This design was run with modified .lib files in place of the original ASAP7 PDK's. Gate delays, capacitances and power were changed (see the excerpt below), so these are not the results of the original ASAP7. The PDK's .lef, .gds and wire RC files are unchanged.

File: config.mk
export PLATFORM = asap7
export DESIGN_NAME = digit_emitter
export DESIGN_NICKNAME = d
export VERILOG_FILES = /design/src/rtl/digit_emitter.sv
export SDC_FILE = /design/constraint.sdc
export NUM_CORES = 1
export LEC_CHECK = 0
export BC_NLDM_LIB_FILES = /design/modified/asap7sc7p5t_AO_RVT_FF_nldm_211120.lib /design/modified/asap7sc7p5t_INVBUF_RVT_FF_nldm_220122.lib /design/modified/asap7sc7p5t_OA_RVT_FF_nldm_211120.lib /design/modified/asap7sc7p5t_SIMPLE_RVT_FF_nldm_211120.lib /design/modified/asap7sc7p5t_SEQ_RVT_FF_nldm_220123.lib
export BUFFER_PORTS_ARGS = -buffer_cell BUFx2_ASAP7_75t_R
export CELL_PAD_IN_SITES_DETAIL_PLACEMENT = 0
export CELL_PAD_IN_SITES_GLOBAL_PLACEMENT = 1
export CORE_ASPECT_RATIO = 1.1
export CORE_MARGIN = 1
export CORE_UTILIZATION = 49
export CORNER = BC
export CTS_CLUSTER_SIZE = 14
export DETAILED_ROUTE_END_ITERATION = 10
export GPL_ROUTABILITY_DRIVEN = 0
export PLACE_DENSITY = 0.8
export REMOVE_ABC_BUFFERS = 1
export SETUP_SLACK_MARGIN = 40.0
export SKIP_LAST_GASP = 1
export SLEW_MARGIN = 20
export SYNTH_ARGS = -nofsm -noshare
export SYNTH_HDL_FRONTEND = slang
export SYNTH_SLANG_ARGS = --single-unit
File: constraint.sdc
# times in ps, capacitances in fF
create_clock -name clk -period 295 [get_ports clk]
set_clock_uncertainty 20 [all_clocks]
set_input_delay 29.5 -clock clk [delete_from_list [all_inputs] [get_ports clk]]
set_output_delay 29.5 -clock clk [all_outputs]
set_load 10 [all_outputs]
File: src/rtl/digit_emitter.sv
// Converts an 8-bit value to BCD (shift-add-3, one bit per cycle) and emits hundreds, tens, units as
// spaced strobed digits. Define DIGIT_EMIT_BLANK_EN to emit leading zeros as the blank code 5'd16.
module digit_emitter #(
  parameter int GAP = 4
) (
  input  logic       clk,
  input  logic       rst_n,
  input  logic       start,
  input  logic [7:0] valor,
  output logic [4:0] digito,
  output logic       cambio_digito,
  output logic       busy,
  output logic       done
);

  typedef enum logic [2:0] {IDLE, CONVERT, SEND, HOLD, FIN} state_t;

  localparam logic [4:0] BLANK     = 5'd16;
  localparam logic [3:0] HOLD_LAST = 4'(GAP - 2);

  state_t      state_q;
  logic [11:0] bcd_q;
  logic [7:0]  bin_q;
  logic [2:0]  cnt_q;
  logic [1:0]  idx_q;
  logic [3:0]  hold_q;
  logic [4:0]  digito_q;
  logic        cambio_q;
  logic        busy_q;
  logic        done_q;

  logic [11:0] bcd_adj;
  logic [19:0] shift_d;

  // One double-dabble step: correct each BCD nibble, then shift the whole {bcd, bin} word left.
  always_comb begin
    bcd_adj = bcd_q;
    for (int n = 0; n < 3; n++) begin
      if (bcd_q[n*4 +: 4] >= 4'd5) bcd_adj[n*4 +: 4] = bcd_q[n*4 +: 4] + 4'd3;
    end
    shift_d = {bcd_adj[10:0], bin_q, 1'b0};
  end

  function automatic logic [4:0] digit_of(input logic [11:0] bcd, input logic [1:0] idx);
    logic [4:0] d;
    case (idx)
      2'd0:    d = {1'b0, bcd[11:8]};
      2'd1:    d = {1'b0, bcd[7:4]};
      default: d = {1'b0, bcd[3:0]};
    endcase
`ifdef DIGIT_EMIT_BLANK_EN
    if (idx == 2'd0 && bcd[11:8] == 4'd0) d = BLANK;
    if (idx == 2'd1 && bcd[11:4] == 8'd0) d = BLANK;
`endif
    return d;
  endfunction

  always_ff @(posedge clk or negedge rst_n) begin
    if (!rst_n) begin
      state_q  <= IDLE;
      bcd_q    <= '0;
      bin_q    <= '0;
      cnt_q    <= '0;
      idx_q    <= '0;
      hold_q   <= '0;
      digito_q <= BLANK;
      cambio_q <= 1'b0;
      busy_q   <= 1'b0;
      done_q   <= 1'b0;
    end else begin
      cambio_q <= 1'b0;
      done_q   <= 1'b0;
      case (state_q)
        IDLE: begin
          if (start) begin
            bin_q   <= valor;
            bcd_q   <= '0;
            cnt_q   <= '0;
            busy_q  <= 1'b1;
            state_q <= CONVERT;
          end
        end
        CONVERT: begin
          {bcd_q, bin_q} <= shift_d;
          cnt_q          <= cnt_q + 3'd1;
          // The eighth step finishes here, so the first digit comes straight from the step result.
          if (cnt_q == 3'd7) begin
            idx_q    <= 2'd0;
            digito_q <= digit_of(shift_d[19:8], 2'd0);
            cambio_q <= 1'b1;
            state_q  <= SEND;
          end
        end
        SEND: begin
          hold_q  <= '0;
          state_q <= HOLD;
        end
        HOLD: begin
          hold_q <= hold_q + 4'd1;
          if (hold_q == HOLD_LAST) begin
            if (idx_q == 2'd2) begin
              done_q  <= 1'b1;
              busy_q  <= 1'b0;
              state_q <= FIN;
            end else begin
              idx_q    <= idx_q + 2'd1;
              digito_q <= digit_of(bcd_q, idx_q + 2'd1);
              cambio_q <= 1'b1;
              state_q  <= SEND;
            end
          end
        end
        FIN:     state_q <= IDLE;
        default: state_q <= IDLE;
      endcase
    end
  end

  assign digito        = digito_q;
  assign cambio_digito = cambio_q;
  assign busy          = busy_q;
  assign done          = done_q;

endmodule

File: asap7_excerpts/config.mk
# Some lines of asap7/config.mk
# The design's config.mk overrides what is set with ?=.
export DONT_USE_CELLS          = *x1p*_ASAP7* *xp*_ASAP7*
export DONT_USE_CELLS          += SDF* ICG*
export IO_PLACER_H             ?= M4
export IO_PLACER_V             ?= M5
export MIN_ROUTING_LAYER       ?= M2
export MIN_CLK_ROUTING_LAYER   ?= M4
export MAX_ROUTING_LAYER       ?= M7
File: asap7_excerpts/tech.lef
# Some lines of asap7/lef/asap7_tech_1x_201209.lef
LAYER M2
  TYPE ROUTING ;
  DIRECTION HORIZONTAL ;
  WIDTH 0.018 ;
  PITCH 0.045 0.036 ;
END M2
LAYER M3
  TYPE ROUTING ;
  DIRECTION VERTICAL ;
  PITCH 0.036 ;
  WIDTH 0.018 ;
END M3
LAYER M4
  TYPE ROUTING ;
  DIRECTION HORIZONTAL ;
  PITCH 0.048 ;
  WIDTH 0.024 ;
END M4
LAYER M5
  TYPE ROUTING ;
  DIRECTION VERTICAL ;
  PITCH 0.048 ;
  WIDTH 0.024 ;
END M5
LAYER M6
  TYPE ROUTING ;
  DIRECTION HORIZONTAL ;
  PITCH 0.064 ;
  WIDTH 0.032 ;
END M6
LAYER M7
  TYPE ROUTING ;
  DIRECTION VERTICAL ;
  PITCH 0.064 ;
  WIDTH 0.032 ;
  TYPE ROUTING ;
  DIRECTION VERTICAL ;
END M7
# Some lines of asap7/lef/asap7sc7p5t_28_R_1x_220121a.lef
SITE asap7sc7p5t
  CLASS CORE ;
  SIZE 0.054 BY 0.270 ;
END asap7sc7p5t
File: asap7_excerpts/setRC.tcl
# Some lines of asap7/setRC.tcl
# Resistance in kohm and capacitance in fF, per um of wire. Final timing uses extracted values instead.
set_layer_rc -layer M2 -resistance 4.62311E-02 -capacitance 1.84542E-01
set_layer_rc -layer M3 -resistance 3.63251E-02 -capacitance 1.53955E-01
set_layer_rc -layer M4 -resistance 2.03083E-02 -capacitance 1.89434E-01
set_layer_rc -layer M5 -resistance 1.93005E-02 -capacitance 1.71593E-01
set_layer_rc -layer M6 -resistance 1.18619E-02 -capacitance 1.76146E-01
set_layer_rc -layer M7 -resistance 1.25311E-02 -capacitance 1.47030E-01
set_wire_rc -signal -resistance 3.23151E-02 -capacitance 1.73323E-01
set_wire_rc -clock -resistance 5.13971E-02 -capacitance 1.44549E-01
File: asap7_excerpts/modified/cells.lib
/* modified .lib (not the original values) */
/* An excerpt, not the whole library; the values are the modified ones that the flow read. It holds,
   for a selection of cell families, the type with the most total area after synthesis (run 1). It
   also covers part of the worst setup path after synthesis (run 1). Some of that path's arcs have
   their delay table, with only the index points near the path's slews and loads. Where several
   tables fit an arc's edges, the slowest sets its delay; tables that set no delay on this path are
   left out. Further tables are examples, with their first few index points only. Units and nominal
   conditions, the same in each file, are given once. Everything else is left out. */
/* /design/modified/asap7sc7p5t_AO_RVT_FF_nldm_211120.lib (modified) */
library (asap7sc7p5t_AO_RVT_FF_nldm_211120) {
  delay_model : table_lookup;
  capacitive_load_unit (1,ff);
  leakage_power_unit : "1pW";
  time_unit : "1ps";
  voltage_unit : "1V";
  nom_voltage : 0.77;
  lu_table_template (delay_template_7x7_x1) {
    variable_1 : input_net_transition;
    variable_2 : total_output_net_capacitance;
  }
  power_lut_template (power_template_7x7_x1) {
    variable_1 : input_transition_time;
    variable_2 : total_output_net_capacitance;
  }
  cell (AO21x1_ASAP7_75t_R) {
    area : 0.08748;
    leakage_power () {
      value : 46.7486;
    }
    pin (Y) {
      direction : output;
      function : "(A1 * A2) + (B)";
      internal_power () {
        related_pin : "B";
        when : "(!A1 * !A2)";
        rise_power (power_template_7x7_x1) {
          index_1 ("5, 10");
          index_2 ("0.72, 1.44, 2.88");
          values ( \
            "0.0797203, 0.0834707, 0.0867232", \
            "0.0758925, 0.0789786, 0.082345" \
          );
        }
      }
    }
    pin (A1) {
      direction : input;
      capacitance : 0.527007;
    }
    pin (A2) {
      direction : input;
      capacitance : 0.539047;
    }
    pin (B) {
      direction : input;
      capacitance : 0.539294;
    }
  }
  cell (AOI21x1_ASAP7_75t_R) {
    area : 0.11664;
    pin (Y) {
      direction : output;
      function : "(!A1 * !B) + (!A2 * !B)";
      timing () {
        related_pin : "B";
        timing_sense : negative_unate;
        timing_type : combinational;
        when : "(A1 * !A2)";
        cell_rise (delay_template_7x7_x1) {
          index_1 ("10, 20, 40");
          index_2 ("0.36, 0.72, 1.44");
          values ( \
            "8.45253, 9.49682, 11.5107", \
            "10.6227, 12.0165, 14.5474", \
            "13.5895, 15.3852, 18.7119" \
          );
        }
      }
    }
    pin (A1) {
      direction : input;
      capacitance : 1.05382;
    }
    pin (A2) {
      direction : input;
      capacitance : 0.926304;
    }
    pin (B) {
      direction : input;
      capacitance : 1.05538;
    }
  }
}
/* /design/modified/asap7sc7p5t_INVBUF_RVT_FF_nldm_220122.lib (modified) */
library (asap7sc7p5t_INVBUF_RVT_FF_nldm_211120) {
  lu_table_template (delay_template_7x7_x1) {
    variable_1 : input_net_transition;
    variable_2 : total_output_net_capacitance;
  }
  cell (BUFx2_ASAP7_75t_R) {
    area : 0.0729;
    leakage_power () {
      value : 80.8901;
    }
    pin (Y) {
      direction : output;
      function : "A";
    }
    pin (A) {
      direction : input;
      capacitance : 0.571272;
    }
  }
  cell (BUFx3_ASAP7_75t_R) {
    area : 0.08748;
    pin (Y) {
      direction : output;
      function : "A";
      timing () {
        related_pin : "A";
        timing_sense : positive_unate;
        timing_type : combinational;
        cell_rise (delay_template_7x7_x1) {
          index_1 ("5, 10, 20");
          index_2 ("1.44, 2.88, 5.76");
          values ( \
            "15.4268, 17.65, 21.5041", \
            "17.46, 19.6542, 23.4937", \
            "21.0479, 23.2684, 27.1246" \
          );
        }
      }
    }
    pin (A) {
      direction : input;
      capacitance : 0.686578;
    }
  }
  cell (INVx1_ASAP7_75t_R) {
    area : 0.04374;
    leakage_power () {
      value : 35.2255;
    }
    pin (Y) {
      direction : output;
      function : "!A";
      timing () {
        related_pin : "A";
        timing_sense : negative_unate;
        timing_type : combinational;
        cell_rise (delay_template_7x7_x1) {
          index_1 ("5, 10");
          index_2 ("0.72, 1.44, 2.88");
          values ( \
            "5.76583, 7.9582, 12.2512", \
            "7.40664, 9.8251, 14.0988" \
          );
        }
      }
    }
    pin (A) {
      direction : input;
      capacitance : 0.478601;
    }
  }
}
/* /design/modified/asap7sc7p5t_OA_RVT_FF_nldm_211120.lib (modified) */
library (asap7sc7p5t_OA_RVT_FF_nldm_211120) {
  lu_table_template (delay_template_7x7_x1) {
    variable_1 : input_net_transition;
    variable_2 : total_output_net_capacitance;
  }
  cell (OA211x2_ASAP7_75t_R) {
    area : 0.11664;
    leakage_power () {
      value : 81.3038;
    }
    pin (Y) {
      direction : output;
      function : "(A1 * B * C) + (A2 * B * C)";
      timing () {
        related_pin : "C";
        timing_sense : positive_unate;
        timing_type : combinational;
        when : "(A1 * A2 * B)";
        cell_fall (delay_template_7x7_x1) {
          index_1 ("5, 10, 20");
          index_2 ("1.44, 2.88");
          values ( \
            "35.2868, 39.0625", \
            "37.2718, 41.0648", \
            "41.5367, 45.3361" \
          );
        }
      }
    }
    pin (A1) {
      direction : input;
      capacitance : 0.405875;
    }
    pin (A2) {
      direction : input;
      capacitance : 0.427814;
    }
    pin (B) {
      direction : input;
      capacitance : 0.327763;
    }
    pin (C) {
      direction : input;
      capacitance : 0.335446;
    }
  }
}
/* /design/modified/asap7sc7p5t_SIMPLE_RVT_FF_nldm_211120.lib (modified) */
library (asap7sc7p5t_SIMPLE_RVT_FF_nldm_250407) {
  lu_table_template (delay_template_7x7) {
    variable_1 : input_net_transition;
    variable_2 : total_output_net_capacitance;
  }
  power_lut_template (power_template_7x7) {
    variable_1 : input_transition_time;
    variable_2 : total_output_net_capacitance;
  }
  cell (AND2x2_ASAP7_75t_R) {
    area : 0.08748;
    cell_leakage_power : 74.9394;
    leakage_power () {
      value : 74.9394;
    }
    pin (Y) {
      direction : output;
      function : "(A * B)";
      timing () {
        related_pin : "A";
        timing_sense : positive_unate;
        timing_type : combinational;
        cell_rise (delay_template_7x7) {
          index_1 ("5, 10");
          index_2 ("1.44, 2.88");
          values ( \
            "15.686, 18.3719", \
            "16.733, 19.4163" \
          );
        }
      }
    }
    pin (A) {
      direction : input;
      capacitance : 0.41849;
    }
    pin (B) {
      direction : input;
      capacitance : 0.426988;
    }
  }
  cell (NAND2x1_ASAP7_75t_R) {
    area : 0.08748;
    cell_leakage_power : 45.2741;
    leakage_power () {
      value : 45.2741;
    }
    pin (Y) {
      direction : output;
      function : "(!A) + (!B)";
      internal_power () {
        related_pin : "B";
        rise_power (power_template_7x7) {
          index_1 ("5, 10, 20");
          index_2 ("0.72, 1.44, 2.88");
          values ( \
            "0.297841, 0.325636, 0.351069", \
            "0.271648, 0.295764, 0.323814", \
            "0.262389, 0.276815, 0.29617" \
          );
        }
      }
    }
    pin (A) {
      direction : input;
      capacitance : 0.744496;
    }
    pin (B) {
      direction : input;
      capacitance : 0.745579;
    }
  }
  cell (NAND2x2_ASAP7_75t_R) {
    area : 0.1458;
    pin (Y) {
      direction : output;
      function : "(!A) + (!B)";
      timing () {
        related_pin : "B";
        timing_sense : negative_unate;
        timing_type : combinational;
        cell_rise (delay_template_7x7) {
          index_1 ("40, 80");
          index_2 ("2.88, 5.76");
          values ( \
            "21.8918, 29.3738", \
            "29.6938, 39.5177" \
          );
        }
      }
    }
    pin (A) {
      direction : input;
      capacitance : 1.44837;
    }
    pin (B) {
      direction : input;
      capacitance : 1.53301;
    }
  }
  cell (NOR2x1_ASAP7_75t_R) {
    area : 0.08748;
    cell_leakage_power : 34.4047;
    leakage_power () {
      value : 34.4047;
    }
    pin (Y) {
      direction : output;
      function : "(!A * !B)";
      timing () {
        related_pin : "A";
        timing_sense : negative_unate;
        timing_type : combinational;
        cell_rise (delay_template_7x7) {
          index_1 ("5, 10, 20");
          index_2 ("0.72, 1.44");
          values ( \
            "7.20765, 9.21438", \
            "8.5023, 10.5731", \
            "10.1702, 12.6392" \
          );
        }
      }
    }
    pin (A) {
      direction : input;
      capacitance : 0.81708;
    }
    pin (B) {
      direction : input;
      capacitance : 0.828143;
    }
  }
  cell (OR2x2_ASAP7_75t_R) {
    area : 0.08748;
    pin (Y) {
      direction : output;
      function : "(A) + (B)";
      timing () {
        related_pin : "B";
        timing_sense : positive_unate;
        timing_type : combinational;
        cell_rise (delay_template_7x7) {
          index_1 ("20, 40");
          index_2 ("1.44, 2.88, 5.76");
          values ( \
            "21.0268, 23.7914, 28.6857", \
            "25.5862, 28.4254, 33.3985" \
          );
        }
      }
    }
    pin (A) {
      direction : input;
      capacitance : 0.378919;
    }
    pin (B) {
      direction : input;
      capacitance : 0.377548;
    }
  }
  cell (OR3x1_ASAP7_75t_R) {
    area : 0.08748;
    cell_leakage_power : 77.9032;
    leakage_power () {
      value : 77.9032;
    }
    pin (Y) {
      direction : output;
      function : "(A) + (B) + (C)";
    }
    pin (A) {
      direction : input;
      capacitance : 0.431439;
    }
    pin (B) {
      direction : input;
      capacitance : 0.404703;
    }
    pin (C) {
      direction : input;
      capacitance : 0.426537;
    }
  }
  cell (TIEHIx1_ASAP7_75t_R) {
    area : 0.04374;
    cell_leakage_power : 0.622689;
    leakage_power () {
      value : 0.622689;
    }
    pin (H) {
      direction : output;
      function : "1";
    }
  }
  cell (XNOR2x2_ASAP7_75t_R) {
    area : 0.16038;
    cell_leakage_power : 177.52;
    leakage_power () {
      value : 177.52;
    }
    pin (Y) {
      direction : output;
      function : "(A * B) + (!A * !B)";
      timing () {
        related_pin : "A";
        timing_sense : non_unate;
        timing_type : combinational;
        cell_rise (delay_template_7x7) {
          index_1 ("5, 10, 20");
          index_2 ("1.44, 2.88");
          values ( \
            "21.15, 23.4628", \
            "22.3285, 24.6468", \
            "24.3912, 26.7065" \
          );
        }
      }
    }
    pin (A) {
      direction : input;
      capacitance : 1.02813;
    }
    pin (B) {
      direction : input;
      capacitance : 0.963623;
    }
  }
}
/* /design/modified/asap7sc7p5t_SEQ_RVT_FF_nldm_220123.lib (modified) */
library (asap7sc7p5t_SEQ_RVT_FF_nldm_220123) {
  lu_table_template (delay_template_7x7) {
    variable_1 : input_net_transition;
    variable_2 : total_output_net_capacitance;
  }
  power_lut_template (passive_power_template_7x1) {
    variable_1 : input_transition_time;
  }
  cell (DFFASRHQNx1_ASAP7_75t_R) {
    area : 0.37908;
    leakage_power () {
      value : 135.376;
    }
    pin (QN) {
      direction : output;
      function : "IQN";
      timing () {
        related_pin : "CLK";
        timing_sense : non_unate;
        timing_type : rising_edge;
        cell_fall (delay_template_7x7) {
          index_1 ("5, 10");
          index_2 ("2.88, 5.76, 11.52");
          values ( \
            "63.589, 76.6903, 97.819", \
            "65.6805, 78.7779, 99.9057" \
          );
        }
      }
    }
    pin (CLK) {
      direction : input;
      capacitance : 0.337112;
      internal_power () {
        when : "(!D * !RESETN * !SETN * !QN)";
        rise_power (passive_power_template_7x1) {
          index_1 ("5, 10");
          values ( \
            "0.304395, 0.299991" \
          );
        }
      }
    }
    pin (D) {
      direction : input;
      capacitance : 0.417697;
    }
    pin (RESETN) {
      direction : input;
      capacitance : 0.537949;
    }
    pin (SETN) {
      direction : input;
      capacitance : 0.780188;
    }
    ff (IQN,IQNN) {
      clear : "!SETN";
      clocked_on : "CLK";
      next_state : "!D";
      preset : "!RESETN";
    }
  }
}
# results with the modified .lib
After elaboration in Yosys (flattened, before gate mapping). Index checks and enable logic that the tools add are counted.

Register bits after elaboration: 40. Bits of input ports: 11. Output and inout bits: 8. Word-level logic and storage cells: 76.

Add/subtract/negate cells: 6. $lt $le $gt $ge: 3. Eq/ne operators: 12. Multiplexer cells: 35. Reductions and logical operators: 10.

Operators with widths (count): 12-bit one-hot mux with 2 select lines (1); 3-bit 2-to-1 mux (6); 4-bit one-hot mux with 2 select lines (2); 8-bit one-hot mux with 2 select lines (1); 5-bit 2-to-1 mux (3); 4-bit by 3-bit >= comparator with 1-bit output, second input constant (3); 12-bit 2-to-1 mux (1); 3-bit one-hot mux with 4 select lines (1); 2-bit inequality test, second input constant (5); 5-bit one-hot mux with 2 select lines (1); 1-bit 2-to-1 mux (9); 4-bit by 2-bit adder with 4-bit output, second input constant (2); 4-bit 2-to-1 mux (2); 8-bit 2-to-1 mux (1); 4-bit AND reduction (2); 2-bit nonzero test (4); 3-bit by 2-bit == test with 1-bit output, second input constant (2); 2-bit 2-to-1 mux (3); 3-bit one-hot mux with 2 select lines (1); 4-bit by 1-bit adder with 4-bit output, second input constant (1); 4-bit by 2-bit == test with 1-bit output, second input constant (1); 1-bit one-hot mux with 2 select lines (2); 2-bit one-hot mux with 2 select lines (1); 3-bit by 1-bit adder with 3-bit output, second input constant (1); other kinds (10) (10).

Logic depth before layout (Yosys ltp). Gate-level depths: netlist (run 1).

Depth after elaboration: 6. Gate-level depth with buffers: 8.

Least setup slack after synthesis (run 1). OpenSTA, ideal clock, no wires.

Path type: flip-flop to flip-flop. Start: register state_q[2]. End: register bin_q[4]. Setup time: 20.6 ps. Data arrival time: 218.1 ps. Required time: 254.4 ps. Setup slack: 36.3 ps. Stages on the path, launching flop included: 8. Path buffers: 2. Cell sequence: DFFASRHQNx1 > NAND2x2 > OR2x2 > BUFx6f > BUFx3 > NAND2x1 > OA211x2 > AOI21x1.

Word-level cells in the longest chain between the ends: 3. Elaborated cells between the ends (all ways): 6. Classes of those cells: eq/ne (2); mux (1); reduce/logical (3).

Ends and longest elaborated chain: start, declared (RTL line 21) `state_t state_q;`; start signal, assigned (RTL line 60) `state_q <= IDLE;`; start signal, assigned (RTL line 80) `state_q <= CONVERT;`; start signal, assigned (RTL line 91) `state_q <= SEND;`; 3-bit by 1-bit == test with 1-bit output or 3-bit zero test (tied branches) (RTL line 73) `case (state_q)`; 2-bit nonzero test (no source line) or 2-bit inequality test (tied branches); 2-bit AND reduction (no source line); end signal, assigned (RTL line 76) `bin_q <= valor;`; end signal, assigned (RTL line 84) `{bcd_q, bin_q} <= shift_d;`; end, declared (RTL line 23) `logic [7:0] bin_q;`.

Parallel ways exist; a longest one is shown, timed or not. A chain may end at the register's enable or synchronous reset.

Final worst setup path (run 1).
Start: register state_q[2]. End: register digito_q[0], in the netlist digito[0].

Word-level cells in the longest chain between the ends: 3. Elaborated cells between the ends (all ways): 8. Classes of those cells: eq/ne (5); mux (1); reduce/logical (2).

Ends and longest elaborated chain: 3-bit by 2-bit == test with 1-bit output or 3-bit by 1-bit == test with 1-bit output (tied branches) (RTL line 73); 2-bit inequality test (no source line) or 2-bit nonzero test (tied branches); 4-bit AND reduction (no source line); end signal, assigned (RTL line 89) `digito_q <= digit_of(shift_d[19:8], 2'd0);`; end signal, assigned (RTL line 107) `digito_q <= digit_of(bcd_q, idx_q + 2'd1);`; end, declared (RTL line 27) `logic [4:0] digito_q;`.

Parallel ways exist; a longest one is shown, timed or not.

Cells and area after synthesis (run 1), for the excerpt's cell types.
Cells by type: DFFASRHQNx1 (count 40, total area 15.163 um^2); AO21x1 (count 23, total area 2.012 um^2); NAND2x1 (count 22, total area 1.925 um^2); OA211x2 (count 14, total area 1.633 um^2); INVx1 (count 30, total area 1.312 um^2); AND2x2 (count 12, total area 1.050 um^2); AOI21x1 (count 9, total area 1.050 um^2); OR3x1 (count 10, total area 0.875 um^2); BUFx2 (count 9, total area 0.656 um^2); NOR2x1 (count 4, total area 0.350 um^2); NAND2x2 (count 2, total area 0.292 um^2); BUFx3 (count 3, total area 0.262 um^2); OR2x2 (count 3, total area 0.262 um^2); XNOR2x2 (count 1, total area 0.160 um^2); TIEHIx1 (count 1, total area 0.044 um^2); types not in the excerpt (15) (count 56, total area 6.751 um^2); total (count 239, total area 33.796 um^2).

Worst setup path after synthesis (run 1), arc by arc. OpenSTA, ideal clock, no wires.

Path type: flip-flop to flip-flop. Clock arrival at the launching flip-flop: 0.0 ps.

Arc by arc: DFFASRHQNx1 (timing arc CLK->QN, edges rise->fall, slew at the input 0.0 ps, output load 4.93 fF, cell delay 70.8 ps, arrival at the output 70.8 ps); NAND2x2 (timing arc B->Y, edges fall->rise, slew at the input 49.7 ps, output load 4.49 fF, cell delay 28.3 ps, arrival at the output 99.1 ps); OR2x2 (timing arc B->Y, edges rise->rise, slew at the input 33.1 ps, output load 1.32 fF, cell delay 23.8 ps, arrival at the output 122.9 ps); BUFx6f (timing arc A->Y, edges rise->rise, slew at the input 9.7 ps, output load 5.27 fF, cell delay 18.7 ps, arrival at the output 141.6 ps); BUFx3 (timing arc A->Y, edges rise->rise, slew at the input 11.5 ps, output load 5.24 fF, cell delay 23.4 ps, arrival at the output 165.0 ps); NAND2x1 (timing arc B->Y, edges rise->fall, slew at the input 18.2 ps, output load 0.33 fF, cell delay 7.7 ps, arrival at the output 172.7 ps); OA211x2 (timing arc C->Y, edges fall->fall, slew at the input 9.4 ps, output load 1.05 fF, cell delay 36.0 ps, arrival at the output 208.7 ps); AOI21x1 (timing arc B->Y, edges fall->rise, slew at the input 13.4 ps, output load 0.42 fF, cell delay 9.4 ps, arrival at the output 218.1 ps).

Data arrival time: 218.1 ps. Required time: 254.4 ps. Setup slack: 36.3 ps.

# results with the modified .lib
==> results.toml, run 1 <==
[critical_path]
cp_data_required_time_ps = 308
crit_buf_inv = 1
critPathLaunchType = "register"
endpoint_kind = "register"
worstPathMaxFanout = 7
cp_top_family = "flip-flops"
critPathMostFrequentCell = "NAND2x2"
path_class = "register to register"
crit_path_max_incr_delay_ps = 81
crit_chain = "NAND2x2 > BUFx3 > NOR3x1 > AO21x2 > NAND2x2 > AO21x1"
crit_slowest_cell = "DFFASRHQNx1"
worstPathArrival_ps = 263

[hold_path]
hold_class = "primary input to async pin"

[floorplan]
fp.dieW_um = 9.92
die_area_sq_um = 106
initial_core_util_pct = 51.2
die_y_um = 10.7
fp-row-count = 31
io_pins = 19
core_sq_um = 66.0

[power_and_ir_drop]
cellPowerDensity_nw_per_um2 = 24900
clockPowerShare_pct = 7.1
power_switching_w = 0.000445
intPower_w = 0.000545
p_seq_share_pct = 35.6
p_sw_share_pct = 44.9
p_leak_nw = 14.1
p_comb_share_pct = 57.3
ir_drop_mv = 4.62

[cts]
clk_latency_ps = 49
cts_tree = "done"
cts-root-buf = "BUFx2"
cts.sink_count = 40
cts_inserted_buffers = 5
cts.path.max_buffers = 2
cts_max_level = 2
path_clk_slew_ps = 27

[synthesis]
synth-seq-cells = 40
synthCells = 239
syn_area_per_cell_sq_um = 0.141
synth_cell_types = 30
ys_warn_count = 1
syn_area_sq_um = 33.8
seq_area_frac_synth_pct = 44.9

[sta]
rsz0062_at_grt = "true"
period_share_pct = 84.6
tns_ps = 0
setup_viol = 0
maxSlewViolCount = 0
final.min_clock_period_ps = 249
tightest_slew_ps = 69.2
fin_hold_ws_ps = 3.49
hold_violations = 0
max_freq_mhz = 4010
relSlewSlack_pct = 78.4

[finish]
diodes = 0
drive_above_1_share_pct = 29.2
mostFrequentLayoutCells = "DFFASRHQNx1, TIEHIx1, BUFx2"
final_nets = 323
syn_to_final_growth_pct = 17.8
fillers = 382

[global_route]
grt_first_pass_wirelength_um = 996
overflow = 0
grt_pass1_vias = 2137
grt_max_degree = 26
grtUsageTotal_pct = 7.30

[detailed_routing]
m3_length_um = 297
drcViolationCount = 0
vias = 2351
vias_per_cell = 6.29
routedWlPerCell_um = 1.59
wl_m4_um = 49
drt_iter0_drc = 109
dr.pass1.iters = 3
ant_nets = 0
wl_um = 593
wl_m2_um = 239

[placed_design]
port_buffers = 18
post-dp-hpwl_um = 429

[flow_run]
maxCapViolCount = 0

[status]
outcome = "finished clean"
[power groups by stage]
stage	registers (W)	logic, W	clock network (W)
after CTS	0.000352	0.000558	0.0000738
after floorplan	0.000350	0.000465	0
after detailed placement	0.000360	0.000546	0
after global routing	0.000360	0.000600	0.0000781
final	0.000353	0.000567	0.0000706
after global placement	0.000359	0.000545	0
[cells by family after synthesis]
group,after synthesis,synth area share [%]
AO/OA/AOI/OAI,84,28.1
XOR/XNOR,1,0.475
buffers and inverters,46,8.15
flip-flops,40,44.9
other,1,0.129
AND/OR/NAND/NOR,67,18.2
[timing repair]
item                                    4_1_cts  5_1_grt
hold endpoints to repair                     29        0
endpoints found under the setup margin       15       11
setup buffers                                 4        2
pin swaps                                     0        1
hold buffers                                 13        0
resized for setup                             1        3
[Yosys cell counts]
| cell | count | area (sq um) |
|---|---|---|
| OA21x2 | 3 | 0.306 |
| DFFASRHQNx1 | 40 | 15.2 |
| NOR3x1 | 1 | 0.160 |
| BUFx3 | 3 | 0.262 |
| AO222x2 | 1 | 0.175 |
| OR2x2 | 3 | 0.262 |
| AND3x1 | 9 | 0.787 |
| OA211x2 | 14 | 1.63 |
| OR3x1 | 10 | 0.875 |
| OAI21x1 | 11 | 1.28 |
| INVx4 | 1 | 0.0875 |
| AO21x2 | 3 | 0.306 |
| AND2x2 | 12 | 1.05 |
| NAND3x1 | 1 | 0.160 |
| OAI22x1 | 8 | 1.17 |
| AOI21x1 | 9 | 1.05 |
| AO22x1 | 4 | 0.525 |
| OA22x2 | 1 | 0.146 |
| INVx1 | 30 | 1.31 |
| AO221x1 | 3 | 0.437 |
| NAND2x1 | 22 | 1.92 |
| TIEHIx1 | 1 | 0.0437 |
| BUFx6f | 3 | 0.437 |
| XNOR2x2 | 1 | 0.160 |
| AO32x1 | 4 | 0.467 |
| NAND2x2 | 2 | 0.292 |
| AND4x1 | 3 | 0.306 |
| BUFx2 | 9 | 0.656 |
| AO21x1 | 23 | 2.01 |
| NOR2x1 | 4 | 0.350 |
[worst register-to-register path: cells and delay by family, from the launching register on]
kind                   cells  stage delay [ps]
AOI/OAI and AO/OA          2               46
buffers and inverters      1               26
DFF                        1               81
and+or+nand+nor            3               60
[final cells by class]
class / count / area, sq um / area share [%]
flip-flops and latches: 40 / 15.2 / 38.1
clock buffers: 6 / 0.481 / 1.21
repair buffers: 42 / 3.22 / 8.09
well taps: 62 / 1.81 / 4.54
tie cells: 40 / 1.75 / 4.39
multi-input cells: 152 / 16.0 / 40.1
inverters: 31 / 1.40 / 3.52
clock inverters: 1 / 0.0437 / 0.110
[layer usage]
| layer | track usage [%] | part of all wire (%) | up-vias |
|---|---|---|---|
| M1 | - | - | 929 |
| M5 | 1.42 | 1.2 | 0 |
| M4 | 2.19 | 8.3 | 10 |
| M6 | 0 | 0 | 0 |
| M3 | 14.8 | 50 | 82 |
| M2 | 17.2 | 40 | 1330 |
| M7 | 0 | 0 | - |
[through the flow]
| step | instance area (sq um) | util (%) | power, W | setup WS, ps | instances |
|---|---|---|---|---|---|
| finish | 39.8 | 60.3 | 0.000990 | 45.6 | 374 |
| global route | 39.8 | 60.3 | 0.00104 | 40.1 | 374 |
| CTS | 39.6 | 59.9 | 0.000984 | 43.0 | 372 |
| detailed placement | 37.7 | 57.1 | 0.000906 | 32.0 | 348 |
| global placement | 37.7 | 57.1 | 0.000904 | 33.5 | 348 |
| floorplan | 34.1 | - | 0.000815 | 30.9 | 263 |
[state kept, by name (all words and copies together) (netlist names)]
signal,cells
digito,5
hold_q,4
done,1
cambio_digito,1
bcd_q,12
busy,1
idx_q,2
bin_q,8
cnt_q,3
state_q,3
[final timing paths]
check / to / cells past startpoint / startpoint / slack, ps
hold reg to reg: bin_q[3]$_DFFE_PN0P_ / 1 / bin_q[3]$_DFFE_PN0P_ / 30
setup reg to reg: digito[0]$_DFFE_PN0P_ / 6 / state_q[2]$_DFFE_PN0P_ / 46
setup / recovery: digito[0]$_DFFE_PN0P_ / 6 / state_q[2]$_DFFE_PN0P_ / 46
min in group clk: busy$_DFFE_PN0P_ / 5 / start / 7
hold / removal: bin_q[7]$_DFFE_PN0P_ / 4 / rst_n / 3
max in group asynchronous: digito[4]$_DFFE_PN1P_ / 4 / rst_n / 211
(Power assumes the default switching activity.)
==> inputs of run 2 (changes only) <==
--- a/config.mk
+++ b/config.mk
@@ -11,12 +11,12 @@
 export CELL_PAD_IN_SITES_GLOBAL_PLACEMENT = 1
 export CORE_ASPECT_RATIO = 1.1
 export CORE_MARGIN = 1
-export CORE_UTILIZATION = 49
+export CORE_UTILIZATION = 44
 export CORNER = BC
 export CTS_CLUSTER_SIZE = 14
 export DETAILED_ROUTE_END_ITERATION = 10
 export GPL_ROUTABILITY_DRIVEN = 0
-export PLACE_DENSITY = 0.8
+export PLACE_DENSITY = 0.75
 export REMOVE_ABC_BUFFERS = 1
 export SETUP_SLACK_MARGIN = 40.0
 export SKIP_LAST_GASP = 1
==> constraint.sdc (replaced) <==
# times in ps, capacitances in fF
create_clock -name clk -period 205 [get_ports clk]
set_clock_uncertainty 20 [all_clocks]
set_input_delay 20.5 -clock clk [delete_from_list [all_inputs] [get_ports clk]]
set_output_delay 20.5 -clock clk [all_outputs]
set_load 10 [all_outputs]
# results with the modified .lib
==> run 2 against run 1 <==
The run now ends with setup timing unresolved; utilization up 4.8 points; sequential power up 37%; critical endpoint is now bin_q[5]$_DFFE_PN0P_; count of clock-buffer cells in the layout up 2; highest routed layer unchanged; largest power group unchanged; setup slack worse by 78 ps.
==> results.toml, run 2 (same netlist as run 1, synthesis figures left out) <==
[sta]
setup_viol = 38
relSlewSlack_pct = 73.8
maxSlewViolCount = 0
max_freq_mhz = 4210
rsz0062_at_grt = "true"
period_share_pct = 116
finalWorstSetupSlack_ps = -32.7
tightest_slew_ps = 83.8
final.min_clock_period_ps = 238
hold_violations = 0

[floorplan]
die_y_um = 11.2
die_area_sq_um = 116
fp.dieW_um = 10.4
fp-row-count = 33
io_pins = 19
core_sq_um = 74.1
initial_core_util_pct = 45.6

[finish]
drive_above_1_share_pct = 45.1
regMostFlops = "bcd_q"
largest_reg_flops = 12
final_nets = 389
final_cells = 445
final_area_sq_um = 48.3
fillers = 418
diodes = 0
syn_to_final_growth_pct = 42.8
mostFrequentLayoutCells = "BUFx3, DFFASRHQNx1, TIEHIx1"
final_common_cell = "BUFx3"

[power_and_ir_drop]
cellPowerDensity_nw_per_um2 = 37000
ir_drop_mv = 6.87
p_leak_nw = 22.7

[cts]
cts.path.max_buffers = 2
cts_tree = "done"
cts-root-buf = "BUFx2"
cts.sink_count = 40
cts_inserted_buffers = 5
cts_max_level = 2
clk_latency_ps = 51
path_clk_slew_ps = 29

[detailed_routing]
vias = 2695
routedWlPerCell_um = 1.57
vias_per_cell = 6.06
wl_um = 697
dr.pass1.iters = 3
drt_iter0_drc = 51
ant_nets = 0
drcViolationCount = 0

[critical_path]
r2r_start = "state_q[2]$_DFFE_PN0P_"
reg2reg_slack_ps = -33
critPathLaunchType = "register"
worstPathMaxFanout = 5
path_class = "register to register"
cp_data_required_time_ps = 219
endpoint_kind = "register"
worstPathArrival_ps = 252
crit_start = "state_q[2]$_DFFE_PN0P_"

[status]
violations = "setup timing"
outcome = "finished, violations left"

[global_route]
grt_max_degree = 27
grt_pass1_vias = 2537
overflow = 0
grtUsageTotal_pct = 7.67
grt_first_pass_wirelength_um = 1150

[placed_design]
placed_area_sq_um = 41.4
port_buffers = 18
place_inst = 390
post-dp-hpwl_um = 477

[flow_run]
maxCapViolCount = 0

[hold_path]
hold_class = "primary input to async pin"
==> run 2: final cells by class <==
type	count	area, sq um	share of cell area [%]
clock buffer	8	0.685	1.42
inverter	31	1.53	3.17
multi-input combinational	154	16.7	34.7
sequential	40	15.2	31.4
tap	66	1.92	3.99
tie	40	1.75	3.63
timing repair buffer	106	10.5	21.7
==> run 2: power breakdown <==
group / internal [W] / total, W / switching [W] / leakage, nW
clock: 0.0000417 / 0.000120 / 0.0000786 / 0.425
combinational: 0.000595 / 0.00118 / 0.000586 / 19.2
sequential: 0.000388 / 0.000483 / 0.0000951 / 3.14
==> run 2: stage by stage <==
| step | util (%) | power (W) | TNS [ps] | worst slack (ps) | hold slack [ps] |
|---|---|---|---|---|---|
| global placement | 55.9 | 0.00143 | -733 | -32.6 | 11.1 |
| global route | 65.1 | 0.00186 | -1052 | -40.4 | 3.36 |
| detailed placement | 55.9 | 0.00144 | -789 | -34.2 | 11.3 |
| finish | 65.1 | 0.00178 | -809 | -32.7 | 3.07 |
| CTS | 64.3 | 0.00174 | -806 | -35.9 | 3.11 |
| floorplan | - | 0.00117 | -967 | -59.1 | -34.6 |
==> run 2: path summary, 6_finish.rpt <==
| kind | endpoint | cells after the start |
|---|---|---|
| worst max-delay path | bin_q[5]$_DFFE_PN0P_ | 6 |
| worst min-delay path | bin_q[5]$_DFFE_PN0P_ | 5 |
| worst max register to register | bin_q[5]$_DFFE_PN0P_ | 6 |
| worst min register to register | bin_q[4]$_DFFE_PN0P_ | 1 |
| max in group asynchronous | digito[4]$_DFFE_PN1P_ | 5 |
| min in group clk | bin_q[5]$_DFFE_PN0P_ | 6 |
==> run 2: what timing repair did <==
item                       4_1_cts  5_1_grt
hold endpoints to repair        39        0
hold buffers                    23        0
gates resized for setup         60        9
gates cloned                     4        1
pin swaps                       26       14
setup buffers                   16        3
setup endpoints to repair       48       48
==> run 2: critical path, stage by stage (launching register included) <==
cell	delay, ps
DFFASRHQNx1	77
NAND2x2	15
OR2x6	30
BUFx6f	21
BUFx12f	17
OA211x2	29
AOI21x1	10
==> run 2: layer usage <==
| metal | global-route usage, % | vias to the layer above | share of wire, % | wire length, um |
|---|---|---|---|---|
| M3 | 17.1 | 119 | 55 | 380 |
| M2 | 16.4 | 1499 | 38 | 262 |
| M1 | - | 1065 | - | - |
| M6 | 0 | 0 | 0 | 0 |
| M5 | 1.57 | 0 | 1.7 | 12 |
| M7 | 0 | - | 0 | 0 |
| M4 | 1.89 | 12 | 6.0 | 42 |
==> inputs of run 3 (changes only) <==
--- a/config.mk
+++ b/config.mk
@@ -16,6 +16,7 @@
 export CTS_CLUSTER_SIZE = 14
 export DETAILED_ROUTE_END_ITERATION = 10
 export GPL_ROUTABILITY_DRIVEN = 0
+export MAX_ROUTING_LAYER = M5
 export PLACE_DENSITY = 0.75
 export REMOVE_ABC_BUFFERS = 1
 export SETUP_SLACK_MARGIN = 40.0
# results with the modified .lib
==> run 3 against run 2 <==
Global-route usage is 2.5 points higher; critical endpoint is now idx_q[1]$_DFFE_PN0P_; hold slack better by 0.070 ps; register-to-register slack worse by 3 ps; critical path depth stayed put; utilization is 0.33 points lower; cell area is 0.51% lower; largest cell class unchanged; the run still ends with setup timing unresolved; setup slack worse by 2.6 ps; first-iteration DRC count is 65% higher; sequential share of layout area is 0.16 points higher; fmax is 1.1% lower; non-clock buffer count is 3 lower; largest power group unchanged.
==> results.toml, run 3 (same netlist as run 1, synthesis figures left out) <==
[critical_path]
r2r-end = "idx_q[1]$_DFFE_PN0P_"
crit_path_max_incr_delay_ps = 84
crit_slowest_cell = "DFFASRHQNx1"
critPathMostFrequentCell = "AO21x2"
cp_data_required_time_ps = 220
cp_top_family = "compound AO/OA/AOI/OAI gates"
path_class = "register to register"
critPathLaunchType = "register"
worstPathArrival_ps = 255
endpoint_kind = "register"
r2r_start = "state_q[0]$_DFFE_PN0P_"
crit_buf_inv = 2
cp.depth = 6
reg2reg_slack_ps = -35
reg2reg_depth = 6
crit_start = "state_q[0]$_DFFE_PN0P_"
crit_end = "idx_q[1]$_DFFE_PN0P_"
worstPathMaxFanout = 7
crit_chain = "INVx2 > OA211x2 > AO21x2 > BUFx3 > AOI21x1 > AO21x2"

[finish]
fillers = 430
final_cells = 443
final_common_cell = "BUFx3"
diodes = 0
largest_reg_flops = 12
regMostFlops = "bcd_q"
multi_input_area_sq_um = 17.0
mostFrequentLayoutCells = "BUFx3, DFFASRHQNx1, TIEHIx1"
drive_above_1_share_pct = 45.4
syn_to_final_growth_pct = 42.1
seq_area_sq_um = 15.2
final_nets = 387

[global_route]
grt_first_pass_wirelength_um = 1180
grtUsageTotal_pct = 10.2
grt_max_degree = 27
grt_pass1_vias = 2621
overflow = 0

[status]
outcome = "finished, violations left"
violations = "setup timing"

[sta]
max_freq_mhz = 4160
hold_violations = 0
final.min_clock_period_ps = 240
maxSlewViolCount = 0
rsz0062_at_grt = "true"
tightest_slew_ps = 86.0
relSlewSlack_pct = 73.1
tns_ps = -902
finalWorstSetupSlack_ps = -35.2
setup_viol = 40
period_share_pct = 117

[detailed_routing]
drt_iter0_drc = 84
dr.pass1.iters = 2
drcViolationCount = 0
wl_um = 697
routedWlPerCell_um = 1.57
ant_nets = 0
vias = 2751
vias_per_cell = 6.21

[flow_run]
maxCapViolCount = 0

[placed_design]
post-dp-hpwl_um = 475
place_inst = 390
port_buffers = 18
dpl_worst_slack_ps = -35.3

[cts]
cts.sink_count = 40
cts_inserted_buffers = 5
cts.path.max_buffers = 2
clk_latency_ps = 50
cts_tree = "done"
cts-root-buf = "BUFx2"
path_clk_slew_ps = 30
cts_max_level = 2

[floorplan]
fp.dieW_um = 10.4
fp-row-count = 33
io_pins = 19
die_y_um = 11.2
core_sq_um = 74.1
die_area_sq_um = 116
initial_core_util_pct = 45.6

[power_and_ir_drop]
p_leak_nw = 22.2
ir_drop_mv = 6.75
cellPowerDensity_nw_per_um2 = 36700

[hold_path]
hold_class = "primary input to async pin"
==> run 3: how the worst min path moves through the flow <==
stage                             to  slack [ps]
2_1_floorplan  digito[4]$_DFFE_PN1P_         -35
3_3_place_gp    bin_q[6]$_DFFE_PN0P_          11
3_5_place_dp    bin_q[6]$_DFFE_PN0P_          10
4_1_cts         bin_q[7]$_DFFE_PN0P_           2
5_1_grt         bin_q[5]$_DFFE_PN0P_           3
6_report        bin_q[7]$_DFFE_PN0P_           3
==> run 3: repair_timing <==
| item | in CTS | in global routing |
|---|---|---|
| pin swaps | 31 | 20 |
| hold buffers | 23 | 0 |
| endpoints found under the hold margin | 44 | 0 |
| gates cloned | 5 | 0 |
| endpoints found under the setup margin | 48 | 48 |
| resized for setup | 52 | 13 |
| setup buffers | 14 | 3 |
==> run 3: where the power goes <==
part	leakage, nW	internal, W	switching [W]
combinational	18.7	0.000580	0.000587
clock	0.354	0.0000328	0.0000782
sequential	3.14	0.000388	0.0000945
==> run 3: layer usage <==
layer  global-route usage, %  up-vias  routed length [um]
M6                         -        0                   0
M7                         -        -                   0
M4                      1.89       13                  43
M1                         -     1063                   -
M5                      1.68        0                  12
M2                      16.9     1543                 270
M3                      17.1      132                 370
==> run 3: worst register-to-register path: cells and delay by family (launching register included) <==
kind / cells / stage delay [ps]
AOI/OAI and AO/OA: 4 / 85
DFF: 1 / 84
buffers and inverters: 2 / 37
==> run 3: layout make-up <==
| class | instances | area share [%] |
|---|---|---|
| flip-flops and latches | 40 | 31.6 |
| repair buffers | 103 | 20.9 |
| tie cells | 40 | 3.64 |
| multi-input cells | 155 | 35.4 |
| clock inverters | 2 | 0.243 |
| clock buffers | 6 | 1.00 |
| inverters | 31 | 3.19 |
| well taps | 66 | 4.01 |
==> run 3: metrics by stage <==
stage	util (%)	hold slack (ps)	instance area, sq um	power (W)
final	64.8	3.14	48.0	0.00176
after global placement	55.9	11.2	41.4	0.00143
after detailed placement	55.9	10.4	41.4	0.00144
after CTS	63.7	1.89	47.2	0.00172
after global routing	64.8	2.57	48.0	0.00184
after floorplan	-	-34.6	34.1	0.00117
